## config.mk

```make
export PLATFORM = asap7
export DESIGN_NAME = mem_arbiter
export DESIGN_NICKNAME = d
export VERILOG_FILES = /design/src/rtl/mem_arbiter.sv
export SDC_FILE = /design/constraint.sdc
export NUM_CORES = 1
export LEC_CHECK = 0
export BUFFER_PORTS_ARGS = -buffer_cell BUFx2_ASAP7_75t_R
export CAP_MARGIN = 20
export CORE_MARGIN = 3
export CORE_UTILIZATION = 48
export CORNER = TC
export CTS_CLUSTER_DIAMETER = 15
export DETAILED_ROUTE_END_ITERATION = 12
export HOLD_SLACK_MARGIN = 3.0
export PLACE_DENSITY_LB_ADDON = 0.12
export SKIP_CTS_REPAIR_TIMING = 1
export SYNTH_ARGS = -nofsm -noshare
export SYNTH_HDL_FRONTEND = slang
export SYNTH_SLANG_ARGS = --single-unit
```

## constraint.sdc

```tcl
# times in ps, capacitances in fF
create_clock -name CLK -period 665 [get_ports CLK]
set_input_delay 33.25 -clock CLK [delete_from_list [all_inputs] [get_ports CLK]]
set_output_delay 33.25 -clock CLK [all_outputs]
set_load 1 [all_outputs]
```

## src/rtl/mem_arbiter.sv

```systemverilog
// rtl/mem_arbiter.sv - two-channel RAM port arbiter, data priority with instruction starvation guard
//
// Shares the single RAM port between the instruction and data request channels
// that the cache block drives. Data wins contention, but only MAX_DSTREAK times
// in a row while an instruction request is waiting. After that, the instruction
// channel is served.
//
// Each granted access latches its address, write data and op type. These latched
// values drive the RAM until ram_ready pulses. Every access returns to IDLE for
// one cycle before the next grant. This lets a requester that saw its wait drop
// withdraw its request before it can be granted a second time.
//
// Optional build macro: ARB_STATS_EN adds saturating grant/stall counters and
// the stat_* ports.
//
// Parameters:
//   ADDR_W       address width
//   DATA_W       data word width
//   MAX_DSTREAK  consecutive data grants allowed while an instruction waits (>=1)
//   STAT_W       statistics counter width (ARB_STATS_EN only)
//
// Ports:
//   CLK, nRST                  clock (rising edge), synchronous active-low reset
//   iREN, iaddr                instruction read request and address
//   dREN, dWEN, daddr, dstore  data read/write request, address and write value
//   iwait, dwait               low only in the cycle the channel's access completes
//   iload, dload               read data, valid while the matching wait is low
//   ram_ren, ram_wen           RAM strobes, held for the whole access
//   ram_addr, ram_store        latched RAM address and write data
//   ram_load, ram_ready        RAM read data and one-cycle completion pulse
//   stat_igrant, stat_dgrant   grant counters (ARB_STATS_EN only)
//   stat_stall                 cycles with a pending request still waiting (ARB_STATS_EN only)

module mem_arbiter #(
    parameter int ADDR_W      = 32,
    parameter int DATA_W      = 32,
    parameter int MAX_DSTREAK = 4,
    parameter int STAT_W      = 16
) (
    input  logic              CLK,
    input  logic              nRST,
    input  logic              iREN,
    input  logic [ADDR_W-1:0] iaddr,
    input  logic              dREN,
    input  logic              dWEN,
    input  logic [ADDR_W-1:0] daddr,
    input  logic [DATA_W-1:0] dstore,
    output logic              iwait,
    output logic              dwait,
    output logic [DATA_W-1:0] iload,
    output logic [DATA_W-1:0] dload,
    output logic              ram_ren,
    output logic              ram_wen,
    output logic [ADDR_W-1:0] ram_addr,
    output logic [DATA_W-1:0] ram_store,
    input  logic [DATA_W-1:0] ram_load,
    input  logic              ram_ready
`ifdef ARB_STATS_EN
    ,
    output logic [STAT_W-1:0] stat_igrant,
    output logic [STAT_W-1:0] stat_dgrant,
    output logic [STAT_W-1:0] stat_stall
`endif
);

    // The streak counter must be able to hold MAX_DSTREAK itself.
    localparam int SK_W = $clog2(MAX_DSTREAK + 1);

    typedef enum logic [1:0] {
        IDLE = 2'd0,
        IACC = 2'd1,
        DACC = 2'd2
    } state_t;

    state_t          state;
    logic [SK_W-1:0] streak;

    logic i_pend;
    logic d_pend;
    logic streak_full;
    logic grant_d;
    logic grant_i;

    assign i_pend      = iREN;
    assign d_pend      = dREN | dWEN;
    assign streak_full = (streak == SK_W'(MAX_DSTREAK));

    // Data wins contention until the streak limit is reached.
    // Either channel wins when it is the only one asking.
    assign grant_d = (state == IDLE) && d_pend && (!i_pend || !streak_full);
    assign grant_i = (state == IDLE) && i_pend && !grant_d;

    // A cycle with reset asserted never releases a wait.
    // An abandoned access therefore cannot look like a completed one.
    assign iwait = !(nRST && (state == IACC) && ram_ready);
    assign dwait = !(nRST && (state == DACC) && ram_ready);

    // Read data is a straight passthrough.
    // It is only meaningful while the matching wait is low.
    assign iload = ram_load;
    assign dload = ram_load;

    always_ff @(posedge CLK) begin
        if (!nRST) begin
            state     <= IDLE;
            ram_ren   <= 1'b0;
            ram_wen   <= 1'b0;
            ram_addr  <= '0;
            ram_store <= '0;
            streak    <= '0;
        end else begin
            case (state)
                IDLE: begin
                    if (grant_d) begin
                        state     <= DACC;
                        // A simultaneous read and write request is treated as a write.
                        ram_wen   <= dWEN;
                        ram_ren   <= !dWEN;
                        ram_addr  <= daddr;
                        ram_store <= dstore;
                        // Only data grants that jump ahead of a waiting fetch count
                        // toward the streak.
                        streak    <= i_pend ? streak + SK_W'(1) : '0;
                    end else if (grant_i) begin
                        state    <= IACC;
                        ram_ren  <= 1'b1;
                        ram_wen  <= 1'b0;
                        ram_addr <= iaddr;
                        streak   <= '0;
                    end
                end
                IACC, DACC: begin
                    // Requester inputs are ignored here.
                    // Only the RAM can end the access.
                    if (ram_ready) begin
                        state   <= IDLE;
                        ram_ren <= 1'b0;
                        ram_wen <= 1'b0;
                    end
                end
                default: begin
                    state   <= IDLE;
                    ram_ren <= 1'b0;
                    ram_wen <= 1'b0;
                end
            endcase
        end
    end

`ifdef ARB_STATS_EN
    logic stall_now;

    // A stall cycle is one where some channel is asking and has not been released.
    assign stall_now = (i_pend && iwait) || (d_pend && dwait);

    always_ff @(posedge CLK) begin
        if (!nRST) begin
            stat_igrant <= '0;
            stat_dgrant <= '0;
            stat_stall  <= '0;
        end else begin
            if (grant_i && (stat_igrant != '1)) begin
                stat_igrant <= stat_igrant + STAT_W'(1);
            end
            if (grant_d && (stat_dgrant != '1)) begin
                stat_dgrant <= stat_dgrant + STAT_W'(1);
            end
            if (stall_now && (stat_stall != '1)) begin
                stat_stall <= stat_stall + STAT_W'(1);
            end
        end
    end
`endif

endmodule

```

**Word-level counts from Yosys, hierarchy flattened**

Cells that the tools add are included.
Widths: inputs -> output; s select.

- Bits in registers: 71
- Input port bits: 134
- Output and inout port bits: 132
- Logic and storage cells: 50

- Add/sub/neg operators: 1
- Eq/ne operators: 5
- Multiplexer cells: 16
- Bitwise gates (word level): 1
- Reductions and logical operators: 21

Operators by type and width:

| kind | number |
|---|---|
| $mux 32 | 2 |
| $mux 3 | 3 |
| $logic_and 1x1->1 | 8 |
| $logic_not 1->1 | 6 |
| $mux 2 | 3 |
| $reduce_and 2->1 | 3 |
| $mux 1 | 5 |
| $pmux 1 s2 | 2 |
| $pmux 2 s2 | 1 |
| $add 3x1->3 const B | 1 |
| $eq 3x3->1 const B | 1 |
| $ne 3x3->1 const B | 1 |
| $eq 2x1->1 const B | 1 |
| $eq 2x2->1 const B | 1 |
| $logic_not 2->1 | 1 |
| $ne 2x2->1 const B | 1 |
| $reduce_bool 2->1 | 1 |
| $reduce_or 2->1 | 1 |
| $logic_or 1x1->1 | 1 |
| $or 1x1->1 | 1 |

**Logic depth before layout (Yosys ltp)**

Gate-level depths: netlist of run 1.

- Depth in word-level cells: 9
- Gate-level depth with buffers: 7
- Depth with buffers taken out: 4

**Worst setup path before layout of run 1**

OpenSTA, ideal clock, no wires.

- Path type: register to register
- Start: register state[0]
- End: register ram_ren
- Setup time: 21.3 ps
- Arrival: 250.8 ps
- Setup slack: 392.9 ps
- Stages on the path, launching flop included: 8
- Clock period less this slack: 272.1 ps
- Cells stage by stage: DFFHQNx1 > BUFx6f > OA211x2 > BUFx6f > OA31x2 > BUFx6f > OR5x1 > OAI21x1

- Cells in the longest elaborated chain, start to end: 7

RTL lines:

| what | line | text |
|---|---|---|
| start, declared | 75 | `state_t state;` |
| start signal, assigned | 105 | `state <= IDLE;` |
| start signal, assigned | 115 | `state <= DACC;` |
| start signal, assigned | 125 | `state <= IACC;` |
| $logic_not 2->1 | 90, 91, 112 |  |
| $logic_and 1x1->1 (2 in series) | 90 | `assign grant_d = (state == IDLE) && d_pend && (!i_pend \|\| !streak_full);` |
| $logic_not 1->1 | 91 | `assign grant_i = (state == IDLE) && i_pend && !grant_d;` |
| $logic_and 1x1->1 | 91 |  |
| $ne 3x3->1 (no line) | n/a |  |
| $reduce_and 2->1 (no line) | n/a |  |
| end signal, assigned | 118 | `ram_ren <= !dWEN;` |
| end, declared | 52 | `output logic ram_ren,` |

Parallel ways exist; a longest one is shown, timed or not.
A chain may end at the register's enable or synchronous reset.

**Worst setup path after layout of run 1**

- Start: register state[0]
- End: register ram_addr[26]

- Cells in the longest elaborated chain, start to end: 7

RTL lines:

| what | line | text |
|---|---|---|
| $logic_not 2->1 (*) | 90, 91, 112 |  |
| $logic_and 1x1->1 (2 in series) | 90 |  |
| $logic_not 1->1 | 91 |  |
| $logic_and 1x1->1 | 91 |  |
| $reduce_bool 2->1 (no line) | n/a |  |
| $reduce_and 2->1 (no line) | n/a |  |
| end signal, assigned | 119 | `ram_addr <= daddr;` |
| end signal, assigned | 128 | `ram_addr <= iaddr;` |
| end, declared | 54 | `output logic [ADDR_W-1:0] ram_addr,` |

Mark *: on every way between the ends. The rest lies on a longest branch, timed or not.

==> results.json, run 1 <==
{
  "ys_warn_count": 1,
  "row_count": 38,
  "cpMaxStageDelayCell": "OA211x2",
  "fin_hold_ws_ps": 11.3,
  "slowest_delay_ps": 91,
  "post-route-period-util_pct": 60.7,
  "max_freq_mhz": 2480,
  "wire_per_inst_um": 2.35,
  "min_period_ps": 403,
  "crit_path_start_kind": "flop",
  "seq_area_frac_synth_pct": 38.9,
  "syn_area_per_cell_um2": 0.121,
  "clock_sinks": 71,
  "path_clk_slew_ps": 36,
  "cp_max_fo": 56,
  "crit_type": "reg2reg",
  "die_area_um2": 273,
  "crit_family": "compound AO/OA/AOI/OAI gates",
  "numCtsBuffers": 9,
  "place.gp.congestion": 0.542,
  "clkLatencyLatePin_ps": 64,
  "worst_pin_slew_ps": 237,
  "path_cells": "OA211x2 -> NAND2x1 -> BUFx3 -> OA211x2",
  "finalSetupViolations": 0,
  "grt_pass1_wl_um": 2210,
  "max_cap_viol_count": 0,
  "rsz0062_at_grt": "no",
  "path_common_cell": "OA211x2",
  "synth_xor_area_share_pct": 0.301,
  "synth-compound-area-share_pct": 26.0,
  "fp.coreArea_um2": 107,
  "place_ws_ps": 275,
  "viasPerCell": 6.71,
  "grt_max_degree": 75,
  "vias": 4549,
  "synth_cells": 440,
  "die_w_um": 16.5,
  "wl_um": 1590,
  "synth_comb_area_leader": "compound AO/OA/AOI/OAI gates",
  "antennaDiodeCount": 0,
  "syn-num-nets": 574,
  "ys_seq_elements": 71,
  "tns_ps": 0,
  "yosysUniqueCellTypes": 25,
  "ios": 266,
  "grtUsageTotal_pct": 6.49,
  "yosys.area_share.simple_pct": 13.9,
  "crit_path_end_kind": "flop",
  "detailedRoute.firstPassIterationCount": 4,
  "grt-ovfl-total": 0,
  "netlist_area_um2": 53.2,
  "status": "finished clean",
  "worstPathRequired_ps": 716,
  "finClkSkew_ps": 5.76,
  "synthAdderAreaFrac_pct": 0.246,
  "timing.final.ws_setup_ps": 262,
  "vdd_drop_max_mv": 2.51,
  "cts_tree": "built",
  "remaining_drc_errors": 0,
  "areaGrowthSynthToFinish_pct": 25.9,
  "nets": 731,
  "die_h_um": 16.5,
  "final_hold_viol_count": 0,
  "hold_class": "in2reg",
  "final_max_slew_viol_count": 0,
  "p_leak_uw": 0.0544,
  "io_buffers": 169,
  "start_util_pct": 49.5,
  "grt_pass1_vias": 3822,
  "worst_ep_arrival_time_ps": 454,
  "drtIter0Drc": 143,
  "dp_hpwl_um": 1190,
  "antenna_left": 0,
  "clockRootBuffer": "BUFx2",
  "h-tree-depth": 3,
  "power.density_mw_per_mm2": 5790,
  "cts_buffer_depth": 2,
  "drive_gt1_share_pct": 60.8,
  "slew_headroom_pct": 25.8,
  "cp_num_buf_inv": 1
}
==> worst paths after layout <==
path                                endpoint      start  cells past startpoint  slack (ps)
worst max-delay path            ram_addr[26]   state[0]                      4         262
worst min register to register       ram_ren    ram_ren                      2          66
worst min-delay path            ram_store[3]  dstore[3]                      3          11
worst max register to register  ram_addr[26]   state[0]                      4         262
==> sequential cells by signal, indices dropped and copies added, names as in the netlist <==
| signal | count |
|---|---|
| state | 2 |
| ram_ren | 1 |
| ram_wen | 1 |
| ram_addr | 32 |
| streak | 3 |
| ram_store | 32 |
==> logic make-up after synthesis <==
kind of cell | count (synthesis)
xor gates and xnor gates | 1
adders and majority gates | 1
buffers and inverters | 173
and+or+nand+nor | 83
DFF | 71
AOI/OAI and AO/OA | 111
==> report_power, final <==
part           internal, µW  total [µW]  switching, µW  leakage (µW)
Combinational          82.7         145           62.7        0.0368
Sequential              158         169           11.4        0.0161
Clock                  29.3        73.4           44.1       0.00148
==> synth_stat cells <==
cell type	number	area [µm²]
OR5x1	1	0.117
AND3x1	2	0.175
AO21x1	4	0.350
AND4x1	1	0.102
AO32x1	4	0.467
OR3x1	5	0.437
XNOR2x2	1	0.160
BUFx3	3	0.262
NAND2x1	4	0.350
OR2x2	32	2.80
OAI21x1	1	0.117
MAJx2	1	0.131
BUFx2	89	6.49
AND5x1	1	0.117
NOR2x1	33	2.89
AO221x1	32	4.67
INVx1	74	3.24
OA211x2	65	7.58
OA31x2	1	0.219
BUFx6f	7	1.02
AND2x2	3	0.262
DFFHQNx1	71	20.7
OA21x2	2	0.204
NOR3x1	1	0.160
AOI21x1	2	0.233
==> per-layer routing <==
layer | global-route usage (%) | routed length [µm]
M6 | 0.172 | 3
M3 | 9.66 | 617
M4 | 5.37 | 254
M5 | 6.40 | 232
M2 | 11.4 | 484
M7 | 0 | 0
==> worst register-to-register path, delay by kind of cell (launching register included) <==
kind / cells / stage delay (ps)
buffers and inverters: 1 / 73
AO/OA/AOI/OAI: 2 / 166
AND/OR/NAND/NOR: 1 / 68
flip-flops: 1 / 82
==> stage by stage <==
stage / cell area, µm² / power (µW) / cells / utilization, %
2_1_floorplan: 53.2 / 288 / 440 / -
3_5_place_dp: 60.3 / 314 / 589 / 56.1
5_1_grt: 67.0 / 403 / 678 / 62.4
4_1_cts: 61.7 / 384 / 605 / 57.4
3_3_place_gp: 60.3 / 314 / 589 / 56.1
6_report: 67.0 / 388 / 678 / 62.4
==> area by class of cell <==
cell class              instances  area (µm²)
clock buffers                  14        1.24
multi-input cells             196        21.5
fillers                       583        40.4
clock inverters                 2       0.146
well taps                      76        2.22
inverters                      74        3.24
flip-flops and latches         71        20.7
repair buffers                245        18.0
==> cells in the final DEF (no fill, tap or decap), types with 2 or more instances in the layout <==
cell type and n:
AO221x1 32, AND3x1 2, INVx3 2, AND2x2 3
BUFx2 253, OA21x2 2, BUFx4f 2, NOR2x1 33
AO21x1 4, NAND2x1 4, AOI21x1 2, DFFHQNx1 71
OR3x1 5, OR2x2 32, BUFx3 2, INVx1 74
OA211x2 65, AO32x1 4
Power figures use the tool's default switching activity.
==> run 2: changes to the inputs <==
--- a/config.mk
+++ b/config.mk
@@ -5,10 +5,11 @@
 export SDC_FILE = /design/constraint.sdc
 export NUM_CORES = 1
 export LEC_CHECK = 0
+export ABC_AREA = 1
 export BUFFER_PORTS_ARGS = -buffer_cell BUFx2_ASAP7_75t_R
 export CAP_MARGIN = 20
 export CORE_MARGIN = 3
-export CORE_UTILIZATION = 48
+export CORE_UTILIZATION = 42
 export CORNER = TC
 export CTS_CLUSTER_DIAMETER = 15
 export DETAILED_ROUTE_END_ITERATION = 12
==> constraint.sdc (replaced) <==
# times in ps, capacitances in fF
create_clock -name CLK -period 330 [get_ports CLK]
set_input_delay 16.5 -clock CLK [delete_from_list [all_inputs] [get_ports CLK]]
set_output_delay 16.5 -clock CLK [all_outputs]
set_load 1 [all_outputs]
==> run 2 against run 1 <==
Effect of this change: the flow now finishes with violations (hold timing); synthesized cell count increased by 17%; cell area rose by 17%; non-clock buffer count grew 70.
==> results.json, run 2 <==
{
  "post-route-period-util_pct": 98.0,
  "async_flop_share_pct": 0,
  "crit_path_start_kind": "flop",
  "die_h_um": 17.8,
  "grt-ovfl-total": 0,
  "violations": "hold timing",
  "worst_pin_slew_ps": 156,
  "synthTopCellsByCount": "89 x BUFx2, 73 x INVx1, 71 x AOI21x1, 71 x DFFHQNx1, 65 x AND3x1",
  "num-fill-cells": 771,
  "r2r-end": "ram_addr[15]",
  "ys_seq_elements": 71,
  "final_core_util_pct": 59.0,
  "syn_area_per_cell_um2": 0.114,
  "remaining_drc_errors": 0,
  "max_freq_mhz": 3090,
  "worstHoldStart": "daddr[4]",
  "mostFrequentLayoutCell": "BUFx2",
  "nets": 877,
  "layout_common_cells": "309 x BUFx2, 72 x INVx1, 71 x AOI21x1, 71 x DFFHQNx1, 65 x AND3x1",
  "die_w_um": 17.8,
  "yosysTopAreaCell": "DFFHQNx1",
  "hold_class": "in2reg",
  "h-tree-depth": 3,
  "dp_hpwl_um": 1310,
  "grt_pass1_wl_um": 2420,
  "top_regs": "ram_addr (32), ram_store (32), streak (3)",
  "clkLatencyLatePin_ps": 64,
  "crit_type": "reg2reg",
  "worstPathRequired_ps": 383,
  "seq_area_frac_synth_pct": 35.1,
  "areaGrowthSynthToFinish_pct": 33.5,
  "p_leak_uw": 0.0678,
  "worstHoldEndpoint": "ram_addr[4]",
  "vias": 5098,
  "slew_headroom_pct": 51.3,
  "tns_ps": 0,
  "hold_depth": 4,
  "fp.coreArea_um2": 133,
  "vdd_drop_max_mv": 3.69,
  "synth_cells": 516,
  "dp_cells": 677,
  "fin_hold_ws_ps": -15.1,
  "start_util_pct": 44.2,
  "syn-num-nets": 650,
  "clockRootBuffer": "BUFx4",
  "cp_max_fo": 67,
  "final_max_slew_viol_count": 0,
  "wl_um": 1760,
  "yosysUniqueCellTypes": 22,
  "viasPerCell": 6.13,
  "ys_warn_count": 1,
  "netlist_area_um2": 59.0,
  "synth.most_common_cell": "BUFx2",
  "worst_ep_arrival_time_ps": 376,
  "fin_total_pwr_uw": 864,
  "antennaDiodeCount": 0,
  "final_hold_viol_count": 15,
  "finalSetupViolations": 0,
  "ff2ff_path_depth": 8,
  "row_count": 42,
  "synth_area_leaders": "DFFHQNx1 35%, AOI21x1 14%, OA21x2 11%",
  "min_period_ps": 323,
  "max_cap_viol_count": 0,
  "drive_gt1_share_pct": 55.1,
  "die_area_um2": 319,
  "r2r_setup_slack_ps": 7,
  "detailedRoute.firstPassIterationCount": 4,
  "final_cell_count_no_fill": 832,
  "place.gp.congestion": 0.543,
  "power.density_mw_per_mm2": 11000,
  "netlist.area_leader.share_pct": 35.1,
  "drtIter0Drc": 105,
  "finClkSkew_ps": 3.81,
  "antenna_left": 0,
  "grt_max_degree": 68,
  "clock_sinks": 71,
  "synth_ff_type": "DFFHQNx1",
  "crit_path_end_kind": "flop",
  "status": "finished, violations left",
  "numCtsBuffers": 9,
  "wire_per_inst_um": 2.12,
  "cts_buffer_depth": 2,
  "ios": 266,
  "r2r_start": "state[0]",
  "grt_pass1_vias": 4259,
  "cts_tree": "built",
  "io_buffers": 169,
  "path_clk_slew_ps": 23,
  "grtUsageTotal_pct": 6.19
}
## run 2: changes by cell type in the layout (fill, tap and decap cells not counted), moves of 41 or more
| cell | before | now |
|---|---|---|
| AOI21x1 | 2 | 71 |
| OA211x2 | 65 | 0 |
| AND3x1 | 2 | 65 |
| OA21x2 | 2 | 64 |
| BUFx2 | 253 | 309 |
| NAND2x1 | 4 | 45 |
## run 2: cell type report
cell class / count / area [µm²] / share of cell area [%]
Timing Repair Buffer: 315 / 23.1 / 29.4
Multi-Input combinational cell: 271 / 27.4 / 34.8
Sequential cell: 71 / 20.7 / 26.3
Clock buffer: 12 / 1.40 / 1.78
Clock inverter: 4 / 0.321 / 0.408
Inverter: 75 / 3.35 / 4.26
Tap cell: 84 / 2.45 / 3.11
## run 2: worst max path at each step
stage	startpoint	to	slack (ps)	cells after the start
floorplan	state[1]	ram_store[10]	83	6
global placement	state[0]	ram_store[24]	35	5
detailed placement	state[0]	ram_store[30]	31	5
CTS	state[0]	ram_store[26]	33	5
global route	state[0]	ram_addr[18]	-0.5	8
finish	state[0]	ram_addr[15]	7	8
## run 2: cells by family (layout without fill, tap and decap cells)
kind of cell,count (synthesis),after routing,synth area share [%]
fa+ha+maj,1,1,0.223
buf+inv,174,406,18.5
flops,71,71,35.1
simple gates,131,131,20.2
xor+xnor,1,1,0.272
compound gates,138,138,25.7
## run 2: worst max-delay path, stage by stage, from the launching register on
cell and delay, ps:
DFFHQNx1 82, NAND2x2 28, NOR2x2 19, NAND2x2 20
BUFx6f 49, AOI21x1 25, BUFx2 26, AOI21x1 11
BUFx2 24
## run 2: where the power goes
group	internal [µW]	leakage [µW]	total, µW	switching, µW
clock	82.7	0.00211	176	93.7
combinational	173	0.0496	359	186
sequential	315	0.0161	329	14.0
total	571	0.0678	864	293
## run 2: metal layers
metal / share of wire (%) / routed length, µm / track usage [%]
M3: 41 / 722 / 9.93
M5: 10 / 185 / 4.18
M6: 0.057 / 1 / 0.0936
M2: 32 / 560 / 10.5
M4: 17 / 294 / 6.53
M7: 0 / 0 / 0
## run 2: metrics by stage
stage | setup WS, ps | instance area, µm²
final | 6.74 | 78.7
after global routing | -0.479 | 78.7
after CTS | 32.9 | 68.6
after detailed placement | 31.0 | 66.8
after global placement | 35.1 | 66.8
after floorplan | 83.1 | 59.0
